[config.mk]
export PLATFORM = asap7
export DESIGN_NAME = io_interrupt_ctrl_flat
export DESIGN_NICKNAME = d
export VERILOG_FILES = /design/src/rtl/io_irq_if.sv /design/src/rtl/io_interrupt_ctrl.sv /design/src/flat_wrapper.sv
export SDC_FILE = /design/constraint.sdc
export NUM_CORES = 1
export LEC_CHECK = 0
export BUFFER_PORTS_ARGS = -buffer_cell BUFx4_ASAP7_75t_R
export CORE_AREA = 3 3 7.1 7.3
export CORNER = BC
export CTS_CLUSTER_DIAMETER = 40
export CTS_CLUSTER_SIZE = 10
export DETAILED_ROUTE_END_ITERATION = 8
export DIE_AREA = 0 0 10.1 10.3
export GPL_ROUTABILITY_DRIVEN = 0
export PLACE_DENSITY_LB_ADDON = 0.05
export RECOVER_POWER = 50
export SLEW_MARGIN = 40
export SYNTH_ARGS = -nofsm -noshare
export SYNTH_HDL_FRONTEND = slang
export SYNTH_SLANG_ARGS = --single-unit
[constraint.sdc]
# times in ps, capacitances in fF
create_clock -name clk -period 390 [get_ports clk]
set_clock_uncertainty 15 [all_clocks]
set_input_delay 19.5 -clock clk [delete_from_list [all_inputs] [get_ports clk]]
set_output_delay 19.5 -clock clk [all_outputs]
set_load 2 [all_outputs]
[src/rtl/io_irq_if.sv]
// Bus between the CPU/device side and the interrupt controller.
// The master drives device flags and CPU strobes; the slave returns status and the interrupt state.
interface io_irq_if;
  logic       in_flag;
  logic       in_flag_reset;
  logic       cpu_inp;
  logic       out_write;
  logic       out_done;
  logic       ion;
  logic       iof;
  logic       fetch_boundary;
  logic       fgi;
  logic       fgo;
  logic       ien;
  logic       irq;
  logic       int_cycle;
  logic [1:0] int_step;
  logic       int_src;

  modport master (
    output in_flag, cpu_inp, out_write, out_done, ion, iof, fetch_boundary,
    input  in_flag_reset, fgi, fgo, ien, irq, int_cycle, int_step, int_src
  );

  modport slave (
    input  in_flag, cpu_inp, out_write, out_done, ion, iof, fetch_boundary,
    output in_flag_reset, fgi, fgo, ien, irq, int_cycle, int_step, int_src
  );
endinterface

[src/rtl/io_interrupt_ctrl.sv]
// I/O flag and interrupt controller: tracks FGI/FGO/IEN, raises R and runs
// the three-step interrupt cycle (RT0..RT2) at the next instruction fetch.
module io_interrupt_ctrl (
  input  logic  clk,
  input  logic  rst,
  io_irq_if.slave bus
);

  localparam logic [1:0] ST_RUN    = 2'd0;
  localparam logic [1:0] ST_PEND   = 2'd1;
  localparam logic [1:0] ST_INTCYC = 2'd2;

  logic [1:0] state_q, state_d;
  logic [1:0] step_q,  step_d;
  logic       fgi_q,   fgi_d;
  logic       fgo_q,   fgo_d;
  logic       ien_q,   ien_d;
  logic       src_q,   src_d;
  logic       ifr_q,   ifr_d;
  logic       req_ok;

  assign req_ok = ien_q & (fgi_q | fgo_q);

  // NOTE: every signal written here gets a default first, so no path leaves it unassigned (no latch).
  always_comb begin
    state_d = state_q;
    step_d  = step_q;
    src_d   = src_q;

    // The external flag is still 1 while its clear pulse is in flight; mask it off.
    fgi_d = bus.in_flag & ~bus.cpu_inp;
    ifr_d = bus.cpu_inp;

    fgo_d = fgo_q;
    if (bus.out_write)     fgo_d = 1'b0;
    else if (bus.out_done) fgo_d = 1'b1;

    ien_d = ien_q;
    if (bus.iof)      ien_d = 1'b0;
    else if (bus.ion) ien_d = 1'b1;

    case (state_q)
      ST_RUN: begin
        if (req_ok) state_d = ST_PEND;
      end
      ST_PEND: begin
        if (!req_ok) begin
          state_d = ST_RUN;
        end else if (bus.fetch_boundary) begin
          state_d = ST_INTCYC;
          step_d  = 2'd0;
          src_d   = ~fgi_q;
          ien_d   = 1'b0;
        end
      end
      ST_INTCYC: begin
        // ION/IOF have no effect while the interrupt cycle runs.
        ien_d = ien_q;
        if (step_q == 2'd2) begin
          state_d = ST_RUN;
          step_d  = 2'd0;
        end else begin
          step_d = step_q + 2'd1;
        end
      end
      default: state_d = ST_RUN;
    endcase
  end

  // NOTE: sequential state uses non-blocking assignments so all flops update together at the edge.
  always_ff @(posedge clk) begin
    if (rst) begin
      state_q <= ST_RUN;
      step_q  <= 2'd0;
      fgi_q   <= 1'b0;
      fgo_q   <= 1'b1;
      ien_q   <= 1'b0;
      src_q   <= 1'b0;
      ifr_q   <= 1'b0;
    end else begin
      state_q <= state_d;
      step_q  <= step_d;
      fgi_q   <= fgi_d;
      fgo_q   <= fgo_d;
      ien_q   <= ien_d;
      src_q   <= src_d;
      ifr_q   <= ifr_d;
    end
  end

  assign bus.fgi           = fgi_q;
  assign bus.fgo           = fgo_q;
  assign bus.ien           = ien_q;
  assign bus.irq           = (state_q != ST_RUN);
  assign bus.int_cycle     = (state_q == ST_INTCYC);
  assign bus.int_step      = step_q;
  assign bus.int_src       = src_q;
  assign bus.in_flag_reset = ifr_q;

endmodule
[src/flat_wrapper.sv]
// flat-port wrapper written by rule: the top's interface ports become plain ports
module io_interrupt_ctrl_flat 
  (clk, rst, bus_in_flag, bus_cpu_inp, bus_out_write, bus_out_done, bus_ion, bus_iof, bus_fetch_boundary, bus_in_flag_reset, bus_fgi, bus_fgo, bus_ien, bus_irq, bus_int_cycle, bus_int_step, bus_int_src);
  io_irq_if bus_i ();
  input  logic clk;
  input  logic rst;
  input wire logic [$bits(bus_i.in_flag)-1:0] bus_in_flag;
  input wire logic [$bits(bus_i.cpu_inp)-1:0] bus_cpu_inp;
  input wire logic [$bits(bus_i.out_write)-1:0] bus_out_write;
  input wire logic [$bits(bus_i.out_done)-1:0] bus_out_done;
  input wire logic [$bits(bus_i.ion)-1:0] bus_ion;
  input wire logic [$bits(bus_i.iof)-1:0] bus_iof;
  input wire logic [$bits(bus_i.fetch_boundary)-1:0] bus_fetch_boundary;
  output wire logic [$bits(bus_i.in_flag_reset)-1:0] bus_in_flag_reset;
  output wire logic [$bits(bus_i.fgi)-1:0] bus_fgi;
  output wire logic [$bits(bus_i.fgo)-1:0] bus_fgo;
  output wire logic [$bits(bus_i.ien)-1:0] bus_ien;
  output wire logic [$bits(bus_i.irq)-1:0] bus_irq;
  output wire logic [$bits(bus_i.int_cycle)-1:0] bus_int_cycle;
  output wire logic [$bits(bus_i.int_step)-1:0] bus_int_step;
  output wire logic [$bits(bus_i.int_src)-1:0] bus_int_src;
  assign bus_i.in_flag = bus_in_flag;
  assign bus_i.cpu_inp = bus_cpu_inp;
  assign bus_i.out_write = bus_out_write;
  assign bus_i.out_done = bus_out_done;
  assign bus_i.ion = bus_ion;
  assign bus_i.iof = bus_iof;
  assign bus_i.fetch_boundary = bus_fetch_boundary;
  assign bus_in_flag_reset = bus_i.in_flag_reset;
  assign bus_fgi = bus_i.fgi;
  assign bus_fgo = bus_i.fgo;
  assign bus_ien = bus_i.ien;
  assign bus_irq = bus_i.irq;
  assign bus_int_cycle = bus_i.int_cycle;
  assign bus_int_step = bus_i.int_step;
  assign bus_int_src = bus_i.int_src;
  io_interrupt_ctrl u_core (.clk(clk), .rst(rst), .bus(bus_i));
endmodule
==> Word-level counts from Yosys, hierarchy flattened <==
Cells that the tools add are included.
W data, S select, Z words.
{ "word_totals": {"regBits": 9, "in_bits": 9, "word_cells": 44, "out_inout_bits": 9} }
{ "classes": {"reduce_logical": 7, "muxes": 16, "n_eq_ne": 8, "addsub": 1, "bitwise_logic": 5} }
{ "ops": {"columns": ["operator", "n"], "rows": [
  ["$mux W2", 7],
  ["$reduce_and A3 Y1", 3],
  ["$mux W1", 6],
  ["$ne A2 B1 Y1 const B", 3],
  ["$pmux W2 S3", 1],
  ["$reduce_bool A2 Y1", 3],
  ["$eq A2 B2 Y1 const B", 2],
  ["$pmux W2 S2", 1],
  ["$ne A3 B3 Y1 const B", 1],
  ["$add A2 B1 Y2 const B", 1],
  ["$and A1 B1 Y1", 2],
  ["$eq A2 B1 Y1 const B", 1],
  ["$logic_not A2 Y1", 1],
  ["$ne A2 B2 Y1 const B", 1],
  ["$not A1 Y1", 2],
  ["$pmux W1 S2", 1],
  ["$or A1 B1 Y1", 1]
]} }

==> Logic depth before layout (Yosys ltp) <==
Gate-level depths: netlist of the first run.
{ "depth": {"word_depth": 5, "depth_mapped": 5, "ltp_nobuf": 5} }

==> Worst setup path after synthesis of the first run <==
Ideal clock, no wire load.
{ "synth_path": {"kind": "register to register", "startpoint": "register u_core.fgi_q, in the netlist u_core.bus.fgi", "endpoint": "register u_core.src_q, in the netlist u_core.bus.int_src", "setup_slack_ps": 238.5, "setup_time_ps": 15.2, "required_ps": 359.8, "arrival_time_ps": 121.3, "synth_period_minus_slack_ps": 151.5, "path_buffers": 0, "stages_incl_launch_ff": 5, "path_cell_list": "DFFHQNx1 -> AO21x1 -> OR4x2 -> NAND2x1 -> OA211x2"} }
{ "synth_between": {"elab_chain_cells": 3, "elab_cells_between_ends": 4, "classes_between": "3 x bitwise; 1 x reduce/logical"} }
{ "synth_rtl": {"columns": ["item", "line", "source"], "rows": [
  ["start, declared", "io_interrupt_ctrl.sv:15", "logic fgi_q, fgi_d;"],
  ["start signal, assigned", "io_interrupt_ctrl.sv:83", "fgi_q <= fgi_d;"],
  ["$or A1 B1 Y1", "io_interrupt_ctrl.sv:22", "assign req_ok = ien_q & (fgi_q | fgo_q);"],
  ["$and A1 B1 Y1", "io_interrupt_ctrl.sv:22", null],
  ["$reduce_and A3 Y1 (no source line)", null, null],
  ["end signal, assigned", "io_interrupt_ctrl.sv:86", "src_q <= src_d;"],
  ["end, declared", "io_interrupt_ctrl.sv:18", "logic src_q, src_d;"]
]} }
Parallel ways exist; a longest one is shown, timed or not.
A chain may end at the register's enable or synchronous reset.

==> Final worst setup path of the first run <==
{ "layout_path": {"startpoint": "register u_core.state_q[1]", "endpoint": "output port bus_int_cycle"} }
{ "layout_between": {"elab_chain_cells": 1} }
{ "layout_rtl": {"columns": ["item", "line", "source"], "rows": [
  ["start, declared", "io_interrupt_ctrl.sv:13", "logic [1:0] state_q, state_d;"],
  ["start signal, assigned", "io_interrupt_ctrl.sv:81", "state_q <= state_d;"],
  ["$eq A2 B2 Y1", "io_interrupt_ctrl.sv:95", "assign bus.int_cycle = (state_q == ST_INTCYC);"],
  ["end, declared", "flat_wrapper.sv:19", "output wire logic [$bits(bus_i.int_cycle)-1:0] bus_int_cycle;"]
]} }
No other way between the ends.

==> results.md, run 1 <==
Outcome:
- The flow ran to the end, and the final reports show no timing, DRC or antenna violations.

Setup path:
- At the worst endpoint, the required time is 356 ps.
- STA classifies the critical path endpoint as an output port.
- The critical path data arrival time is 144 ps.
- The signal on the critical path passes through INVx1 > NAND2x1 > INVx1 > BUFx4.
- Along the worst path, the maximum fanout reaches 6.
- The critical path is of the register to output port type.
- STA classifies the critical path startpoint as a register.
- The cell with the biggest individual delay on the critical path is DFFHQNx1.
- The most numerous cell type found on the critical path is INVx1.
- In this design, the stage delay of the slowest critical-path cell is 43 ps.

Clock network:
- The number of clock sinks is 9.
- The TritonCTS buffer count is 3.
- The latest clock arrival within the worst-skew pair is 28 ps.
- The buffer type at the clock tree root is BUFx2.
- The clock tree from TritonCTS is built.
- After clock tree synthesis, the repair step resized 0 gates.
- Clock-pin slew was measured on the worst setup and hold paths at 13 ps.
- The number of levels the H-tree was split into is 1.
- The maximum count of clock buffers along a single path is 2.
- The setup fix buffers added after clock tree synthesis is 0.

Synthesis:
- Of the total synthesized cell area, the portion taken by full adders, half adders and majority gates is 0.
- Of the synthesized area, sequential elements account for 0.4852.
- For this run, the number of Yosys warnings is 1.
- The number of different library cells used by synthesis comes to 11.
- Averaged over all synthesized cells, the footprint is 0.1202 sq um.
- The flip-flop and latch count after synthesis is 9.
- Of the total synthesized cell area, the portion taken by XOR and XNOR cells is 0.
- The count of mapped cells out of synthesis is 45.
- The synthesized-area fraction occupied by ao, oa, aoi and oai cells came to 0.1887.
- Of the total synthesized cell area, the portion taken by AND, OR, NAND and NOR gates is 0.2210.
- Counting every net in the synthesized netlist gives 54.
- By area, the combinational part of the netlist is dominated by simple AND/OR/NAND/NOR gates.
- In this run the cell area of the synthesized design comes to 5.409 sq um.

Die:
- The row count is 15.
- After floorplanning, the core was sized to cover 16.40 sq um.
- From left edge to right edge, the die measures 10.10 um.
- Pin placement for this block handled 18 I/O pins.
- From bottom edge to top edge, the die measures 10.30 um.
- For this configuration, the core starts out at a cell density of 0.3298.
- The die covers 104.0 sq um.

Drt:
- The final antenna-violating net count is 0.
- The post-detailed-route DRC marker count is 0.
- The first detailed-routing pass took 4 iterations.
- The average wire per standard cell is 1.311 um.
- The total wirelength of the detailed-routed design is 135 um.
- After detailed routing, the number of vias per cell comes to 4.350.
- The vias after detailed routing is 448.
- For this block, the initial DRC count from the detailed router was 33.

STA:
- In this run the tightest slew margin relative to its limit is 0.8723.
- The total count of max-transition violations in the final report came to 0.
- Setup repair after global routing left no endpoint under its margin.
- Timing would allow up to 5599 MHz.
- Dividing the final minimum period by the clock period gives 0.4580.
- The worst setup margin is 211.4 ps.
- Setup violations remaining at the end of the flow were counted as 0.
- The pin slew with the least headroom to its limit is 40.86 ps.
- The number of endpoints with negative hold slack in the final report came to 0.
- Setup total negative slack on the finished layout was measured at 0 ps.
- The minimum period implied by the final worst setup slack is 178.6 ps.

Power:
- The internal portion of the total power is 0.05606 mW.
- The net switching power is 0.01642 mW.
- Power comes to 0.07249 mW.
- The static power due to leakage is 5.296 nW.
- The combinational fraction of design power is 0.143.
- IR analysis of the VDD net gives a maximum drop of 1.556 mV.
- The power share of the clock group is 0.355.
- The power density over the cells is 8232 mW/mm^2.
- Of the total power, registers draw 0.502.
- Of the total power, the share spent switching nets is 0.2265.

Hold path:
- The type of the worst min-delay path is primary input to register.

Finish:
- After the flow finishes, the layout carries non-filler instances totaling 103.
- The ratio of cells with drive above 1 in the final layout is 0.4795.
- At the end of the flow, the number of nets in the layout was 83.
- The final standard cell utilization of the core is 0.5369.
- The layout overhead on the synthesized area is 62.81%.
- The count of fill cells added during filler insertion is 105.
- 0 antenna diodes ended up in the layout.

Placement:
- Buffers placed on the I/O ports in this run total 17.
- OpenSTA, run right after detailed placement, puts the worst setup slack at 234.8 ps.
- The total instance count after detailed placement is 92.
- The sum of net half-perimeters after detailed placement is 117.4 um.

Global route:
- Global routing finished with a remaining overflow of 0.
- The number of global-route vias before repair is 466.
- Entering global routing, the biggest net connects 9 pins.
- For this run, the total global-route usage over all layers was measured as 0.01805.
- The first global-routing pass estimated 217 um of wire.

Run:
- The max-cap check violation count is 0.
[sequential cells by signal, indices dropped and copies added (netlist names)]
| name | count |
|---|---|
| u_core.bus.int_step | 2 |
| u_core.bus.fgi | 1 |
| u_core.bus.int_src | 1 |
| u_core.bus.fgo | 1 |
| u_core.bus.in_flag_reset | 1 |
| u_core.state_q | 2 |
| u_core.bus.ien | 1 |
[worst max-delay path: cells and delay by family (launching register included)]
kind	cells	cell delay, ps
buffers and inverters	3	51
DFF	1	43
and+or+nand+nor	1	21
[power groups by stage]
stage / Combinational (mW) / Clock, mW / Sequential, mW
global placement: 0.00913 / 0 / 0.0375
finish: 0.0104 / 0.0258 / 0.0364
detailed placement: 0.00909 / 0 / 0.0375
floorplan: 0.00387 / 0 / 0.0374
global route: 0.0110 / 0.0275 / 0.0364
CTS: 0.0106 / 0.0260 / 0.0364
[metal layers]
layer	vias to the layer above	track usage	wire length (um)
M5	0	0.01938	15
M7	-	0	0
M1	199	-	-
M6	0	0	0
M3	32	0.02156	47
M4	12	0.02200	25
M2	205	0.03051	46
[worst paths after layout]
| kind | startpoint | end | slack [ps] | depth (start not counted) |
|---|---|---|---|---|
| setup / recovery | u_core.state_q[1] | bus_int_cycle | 211 | 4 |
| hold / removal | bus_out_done | u_core.bus.fgo | 2 | 4 |
| setup reg to reg | u_core.bus.fgi | u_core.bus.int_src | 238 | 4 |
| hold reg to reg | u_core.bus.fgo | u_core.bus.fgo | 32 | 2 |
[logic make-up (layout without fill, tap and decap cells)]
kind of cell / count (synthesis) / in the layout
compound gates: 10 / 10
buf+inv: 13 / 41
flops: 9 / 9
simple gates: 13 / 13
[Yosys cell counts]
library cell	n	area [sq um]
OA21x2	2	0.2041
AND3x1	5	0.4374
OA211x2	3	0.3499
NAND2x1	5	0.4374
AOI21x1	1	0.1166
DFFHQNx1	9	2.624
AND2x2	1	0.08748
AND4x2	1	0.1166
AO21x1	4	0.3499
INVx1	13	0.5686
OR4x2	1	0.1166
[cell type report]
class                           instances  area, sq um  area share
Tap cell                               30       0.8748     0.09934
Multi-Input combinational cell         23        2.202      0.2500
Sequential cell                         9        2.624      0.2980
Timing Repair Buffer                   24        2.245      0.2550
Inverter                               13       0.5686     0.06457
Clock buffer                            4       0.2916     0.03311
[layout by cell type, fill, tap and decap left out]
cell	n
AND2x2	1
AND3x1	5
AND4x2	1
AO21x1	4
AOI21x1	1
BUFx2	11
BUFx4	17
DFFHQNx1	9
INVx1	13
NAND2x1	5
OA211x2	3
OA21x2	2
OR4x1	1
[metrics by stage]
| stage | area [sq um] | hold WS (ps) |
|---|---|---|
| final | 8.806 | 2.424 |
| after global routing | 8.806 | 1.445 |
| after CTS | 8.821 | 2.214 |
| after detailed placement | 8.019 | 16.71 |
| after global placement | 8.019 | 16.75 |
| after floorplan | 5.409 | -0.7656 |
[what timing repair did]
action	CTS	global route
setup endpoints to repair	0	0
endpoints found under the hold margin	5	0
hold buffers	7	0
Note: power is estimated with default switching activity, not from simulation.
==> inputs of run 2 (changes only) <==
==> constraint.sdc (replaced) <==
# times in ps, capacitances in fF
create_clock -name clk -period 180 [get_ports clk]
set_clock_uncertainty 15 [all_clocks]
set_input_delay 9 -clock clk [delete_from_list [all_inputs] [get_ports clk]]
set_output_delay 9 -clock clk [all_outputs]
set_load 2 [all_outputs]
==> run 2 against run 1 <==
Effect of this change: clock power up 120%; critical path depth unchanged; core utilization increased by 3.6 points; final area grew 6.8%; register-to-register slack got worse by 210 ps; die area did not move; critical path type unchanged.
==> results.md, run 2 (synthesized netlist as in run 1, its figures left out) <==
Outcome:
- The run finished with clean final reports.

Drt:
- The post-detailed-route DRC marker count is 0 (unchanged).
- The detailed-route vias per instance was 4.423 (+1.7%).
- The detailed-routing iteration count for the pre-antenna-repair pass is 2 (-2).
- The vias after detailed routing is 491 (+9.6%).
- The total wirelength of the detailed-routed design is 144 um (+6.7%).
- The average wire per standard cell is 1.297 um (-1.0%).
- The detailed router's first-iteration violation count was 10 (-70%).
- The final antenna-violating net count is 0 (unchanged).

Finish:
- The number of nets in the layout is 91 (+9.6%).
- Leaving out fill and tap cells, the most frequent cell in the layout is BUFx2.
- The ratio of cells with drive above 1 in the final layout is 0.5432 (+0.06376).
- The number of inserted diodes is 0 (unchanged).
- From synthesis to final layout, the design area changed by 73.86%.
- In the layout the commonest cells are 19 x BUFx2, 17 x BUFx4, 13 x INVx1.

Setup path:
- The worst register-to-register path begins at u_core.state_q[1].
- The critical path data arrival time is 143 ps (about the same).
- The worst reg2reg path depth is 5 (+1).
- The cell with the biggest individual delay on the critical path is DFFHQNx1.
- The critical-path maximum fanout is 6 (unchanged).
- STA classifies the critical path endpoint as an output port.
- The required time of the critical path is 156 ps (-199 ps).
- The most critical setup path has its startpoint at u_core.state_q[1].
- Following the worst setup path forward leads to its endpoint at bus_int_cycle.
- Among cell families on the critical path, the largest total delay comes from buffers and inverters.
- The slack of the worst reg-to-reg path is 25 ps (-213 ps).
- The longest individual stage delay on the worst path came to 44 ps (about the same).
- The kind of start point of the critical path is a register.
- The critical path depth is 4 (unchanged).
- The worst setup path is of the register to output port kind.
- The buffering stage count on the worst path with inverters included is 3 (unchanged).
- The capture point of the worst reg-to-reg path is u_core.bus.ien.
- Traced cell by cell, the critical path runs through INVx1 > NAND2x1 > INVx1 > BUFx4.
- The most used cell along the critical path is INVx1.

Global route:
- The total routing resource utilization after global routing is 0.01792 (-0.0001294).
- The number of global-route vias before repair is 516 (+11%).
- The maximum number of pins on one net before global-route repair is 9 (unchanged).
- The sum of overflow across all layers after global routing is 0 (unchanged).
- The first-pass GRT wire length was 226 um (+4.1%).

Clock network:
- The clock slew at the register clock pins of the worst setup and hold paths came to 13 ps (about the same).
- The number of levels the H-tree was split into is 1 (unchanged).
- The number of clock sinks is 9 (unchanged).
- TritonCTS built the clock tree.
- The TritonCTS buffer count was 3 (unchanged).
- The post-CTS resize count is 0 (unchanged).
- The buffer type at the clock tree root is BUFx2.
- The latest clock arrival within the worst-skew pair is 28 ps (about the same).
- The maximum count of clock buffers along a single path is 2 (unchanged).

STA:
- The final-report setup violation count came to 0 (unchanged).
- The timing-limited maximum frequency is 5979 MHz.
- Dividing the final minimum period by the clock period gives 0.9291.
- The smallest clock period supported by the final layout is computed as 167.2 ps.
- The accumulated negative setup slack is 0 ps (unchanged).
- Setup repair after global routing left no endpoint under its margin.
- The total count of max-transition violations in the final report was 0 (unchanged).
- The number of endpoints with negative hold slack in the final report is 0 (unchanged).
- The relative max-transition margin is 0.8678 (-0.004488).
- The pin slew with the least headroom to its limit is 42.29 ps (+1.436 ps).

Power:
- The power density over the cells is 17050 mW/mm^2 (+110%).
- The static power due to leakage is 5.729 nW (+8.2%).
- The largest voltage drop on the vdd net is 3.187 mV (+100%).
- The power consumption was 0.1604 mW (+120%).

Hold path:
- The worst hold path belongs to the class primary input to register.

Die:
- The placeable core region was 16.40 sq um (unchanged).
- The vertical extent of the die is 10.30 um (unchanged).
- The die area is 104.0 sq um (unchanged).
- The die boundary width is 10.10 um (unchanged).
- The starting density of the core was 0.3298 (unchanged).
- The row count is 15 (unchanged).
- The number of ports placed on the die boundary is 18 (unchanged).

Placement:
- The count of input and output buffers is 17 (unchanged).
- The sum of net half-perimeters after detailed placement is 118.3 um (+0.77%).

Run:
- The max-cap check violation count is 0 (unchanged).
-- run 2: through the flow --
stage | utilization | hold WS, ps | instances | instance area [sq um] | setup slack, ps
after floorplan | - | -11.27 | 45 | 5.409 | 28.48
after global placement | 0.4889 | 6.243 | 92 | 8.019 | 25.60
after detailed placement | 0.4889 | 6.006 | 92 | 8.019 | 24.82
after CTS | 0.5733 | 2.649 | 111 | 9.404 | 10.78
after global routing | 0.5733 | 2.990 | 111 | 9.404 | 4.197
final | 0.5733 | 3.281 | 111 | 9.404 | 12.76
-- run 2: how the worst min path moves through the flow --
stage | from | to | slack (ps) | depth (start not counted)
final | bus_out_done | u_core.bus.fgo | 3 | 5
after global routing | bus_out_done | u_core.bus.fgo | 3 | 5
after CTS | bus_out_done | u_core.bus.fgo | 3 | 5
after detailed placement | rst | u_core.state_q[1] | 6 | 2
after global placement | rst | u_core.state_q[1] | 6 | 2
after floorplan | rst | u_core.state_q[1] | -11 | 1
-- run 2: area by class of cell --
cell class              count  area, sq um
fillers                   112        6.998
repair buffers             32        2.829
flip-flops and latches      9        2.624
multi-input cells          23        2.216
well taps                  30       0.8748
inverters                  13       0.5686
clock buffers               4       0.2916
-- run 2: per-layer routing --
metal	vias up	wire length, um	share of wire	track usage
M3	32	57	0.40	0.02837
M5	0	13	0.090	0.01292
M2	232	49	0.34	0.02952
M6	0	0	0	0
M1	215	-	-	-
M4	12	23	0.16	0.01965
M7	-	0	0	0
-- run 2: worst min-delay path: cells and delay by family --
kind / cells / cell delay (ps)
buf+inv: 3 / 32
compound gates: 1 / 12
simple gates: 1 / 5
-- run 2: timing repair --
action                    in CTS  in global routing
setup buffers                  0                  0
hold buffers                  15                  0
hold endpoints to repair       6                  0
-- run 2: report_power, final --
part	internal (mW)	total, mW	switching [mW]
logic	0.0173	0.0260	0.00865
clock network	0.0294	0.0556	0.0262
registers	0.0774	0.0788	0.00142
==> inputs of run 3 (changes only) <==
--- a/config.mk
+++ b/config.mk
@@ -6,12 +6,14 @@
 export NUM_CORES = 1
 export LEC_CHECK = 0
 export BUFFER_PORTS_ARGS = -buffer_cell BUFx4_ASAP7_75t_R
-export CORE_AREA = 3 3 7.1 7.3
+export CELL_PAD_IN_SITES_DETAIL_PLACEMENT = 0
+export CELL_PAD_IN_SITES_GLOBAL_PLACEMENT = 1
+export CORE_MARGIN = 3
+export CORE_UTILIZATION = 33
 export CORNER = BC
 export CTS_CLUSTER_DIAMETER = 40
 export CTS_CLUSTER_SIZE = 10
 export DETAILED_ROUTE_END_ITERATION = 8
-export DIE_AREA = 0 0 10.1 10.3
 export GPL_ROUTABILITY_DRIVEN = 0
 export PLACE_DENSITY_LB_ADDON = 0.05
 export RECOVER_POWER = 50
==> run 3 against run 2 <==
Effect of this change: via count is 2.9% higher; first-iteration DRC count is 120% higher; sequential power hardly changed; highest routed layer unchanged; critical endpoint unchanged; register-to-register slack hardly changed; final area is 0.62% lower.
==> results.md, run 3 (synthesized netlist as in run 1, its figures left out) <==
Setup path:
- The slack of the worst reg-to-reg path is 24 ps (about the same).
- The buffering stage count on the worst path with inverters included came to 3 (unchanged).
- Broken down by cell family, the worst path's largest delay share belongs to buffers and inverters.
- The type of element capturing the critical path is an output port.
- The critical path data arrival time is 145 ps (about the same).
- In this design, the critical path's most frequently occurring cell is INVx1.
- The worst setup path is launched from a register.
- By startpoint and endpoint, the worst setup path is classified as register to output port.
- Walking the worst path, the cells encountered are INVx1 > NAND2x1 > INVx1 > BUFx4.
- The cell with the biggest individual delay on the critical path is DFFHQNx1.
- The critical-path maximum fanout is 6 (unchanged).
- The longest individual stage delay on the worst path is 43 ps (about the same).
- The required time of the critical path is 156 ps (about the same).

Clock network:
- The number of levels the H-tree was split into was 1 (unchanged).
- TritonCTS built the clock tree.
- The setup fix buffers added after clock tree synthesis came to 0 (unchanged).
- The buffer type at the clock tree root is BUFx2.
- The clock slew at the register clock pins of the worst setup and hold paths came to 13 ps (about the same).
- The TritonCTS buffer count is 3 (unchanged).
- The maximum count of clock buffers along a single path is 2 (unchanged).
- The number of clock sinks is 9 (unchanged).
- The latest clock arrival within the worst-skew pair is 28 ps (about the same).
- The post-CTS resize count came to 0 (unchanged).

Power:
- The static power due to leakage came to 5.729 nW (unchanged).
- The power consumption is 0.1612 mW (+0.54%).
- The power density over the cells came to 17250 mW/mm^2 (+1.2%).
- The largest voltage drop on the vdd net came to 2.572 mV (-19%).

Drt:
- The detailed-routed wire length on M4 is 25 um (+8.7%).
- The vias after detailed routing is 505 (+2.9%).
- The uppermost layer routed is M5.
- The detailed-routing iteration count for the pre-antenna-repair pass is 3 (+1).
- The detailed router's first-iteration violation count is 22 (+12).
- The final antenna-violating net count is 0 (unchanged).
- The detailed-route vias per instance came to 4.633 (+4.7%).
- The total wirelength of the detailed-routed design came to 146 um (+1.4%).
- The post-detailed-route DRC marker count is 0 (unchanged).
- The wire length the detailed router placed on M2 is 56 um (+14%).
- The total M3 wirelength after detailed routing came to 52 um (-8.8%).
- The average wire per standard cell is 1.339 um (+3.2%).

STA:
- Setup repair after global routing left no endpoint under its margin.
- The final-report setup violation count is 0 (unchanged).
- The pin slew with the least headroom to its limit is 41.09 ps (-1.205 ps).
- The worst-case hold slack was 2.837 ps (-0.4436 ps).
- The accumulated negative setup slack is 0 ps (unchanged).
- The total count of max-transition violations in the final report was 0 (unchanged).
- The number of endpoints with negative hold slack in the final report came to 0 (unchanged).
- The timing-limited maximum frequency was 5930 MHz (-0.83%).
- The relative max-transition margin was 0.8716 (+0.003765).
- The minimum period implied by the final worst setup slack is 168.6 ps (+1.394 ps).
- The ratio of final minimum period to clock period is 0.9369 (+0.007746).

Run:
- The max-cap check violation count is 0 (unchanged).

Finish:
- The top cell types in the final layout, fill and taps aside, are 19 x BUFx2, 17 x BUFx4, 13 x INVx1.
- The number of nets in the layout came to 91 (unchanged).
- The number of inserted diodes is 0 (unchanged).
- The ratio of cells with drive above 1 in the final layout came to 0.5432 (unchanged).
- The layout overhead on the synthesized area is 72.78%.
- Leaving out fill and tap cells, the most frequent cell in the layout is BUFx2.

Die:
- The number of ports placed on the die boundary is 18 (unchanged).
- The die area is 101.0 sq um (-2.9%).
- The vertical extent of the die is 10.05 um (-2.4%).
- The row count was 14 (-1).
- The die boundary width was 10.05 um (-0.51%).
- The starting density of the core is 0.3581 (+0.02832).
- The placeable core region came to 15.10 sq um (-7.9%).

Outcome:
- The run finished with clean final reports.

Placement:
- The sum of net half-perimeters after detailed placement is 117.2 um (-0.93%).
- The count of input and output buffers is 17 (unchanged).

Global route:
- The number of global-route vias before repair is 507 (-1.7%).
- The first-pass GRT wire length was 231 um (+2.2%).
- The maximum number of pins on one net before global-route repair is 9 (unchanged).
- The sum of overflow across all layers after global routing is 0 (unchanged).
- The total routing resource utilization after global routing was 0.01925 (+0.001338).

Hold path:
- The worst hold path belongs to the class primary input to register.
run 3: cell counts in the layout (fill, tap and decap cells not counted):
No cell type changed its count.
run 3: area by class of cell:
type | count | area (sq um)
Clock buffer | 4 | 0.2916
Fill cell | 102 | 5.759
Inverter | 13 | 0.5686
Multi-Input combinational cell | 23 | 2.216
Sequential cell | 9 | 2.624
Tap cell | 28 | 0.8165
Timing Repair Buffer | 32 | 2.829
run 3: through the flow:
step | utilization | cells | area (sq um) | worst slack (ps)
CTS | 0.6187 | 109 | 9.346 | 12.43
detailed placement | 0.5270 | 90 | 7.961 | 24.14
finish | 0.6187 | 109 | 9.346 | 11.36
global route | 0.6187 | 109 | 9.346 | 6.824
global placement | 0.5270 | 90 | 7.961 | 26.14
floorplan | - | 45 | 5.409 | 28.48
run 3: worst paths after layout:
kind,startpoint,end,cells past startpoint
worst max-delay path,u_core.state_q[1],bus_int_cycle,4
worst max register to register,u_core.state_q[1],u_core.bus.ien,5
worst min register to register,u_core.bus.fgi,u_core.bus.int_src,1
worst min-delay path,bus_out_done,u_core.bus.fgo,5
run 3: where the power goes:
| group | total [mW] | switching (mW) | internal [mW] |
|---|---|---|---|
| Combinational | 0.0260 | 0.00870 | 0.0173 |
| Clock | 0.0564 | 0.0270 | 0.0294 |
| Sequential | 0.0788 | 0.00148 | 0.0773 |
| Total | 0.161 | 0.0372 | 0.124 |
run 3: timing repair:
item                                    4_1_cts  5_1_grt
hold buffers                                 15        0
endpoints found under the setup margin        0        0
hold endpoints to repair                      6        0
run 3: per-layer routing:
metal,track usage,up-vias
M1,-,215
M2,0.03497,245
M3,0.02830,31
M4,0.02095,14
M5,0.01300,0
M6,0,0
M7,0,-
run 3: tightest hold or removal path, cell delays in order:
cell and delay (ps):
BUFx4 16, INVx1 5, AO21x1 12, BUFx2 12
NAND2x1 5
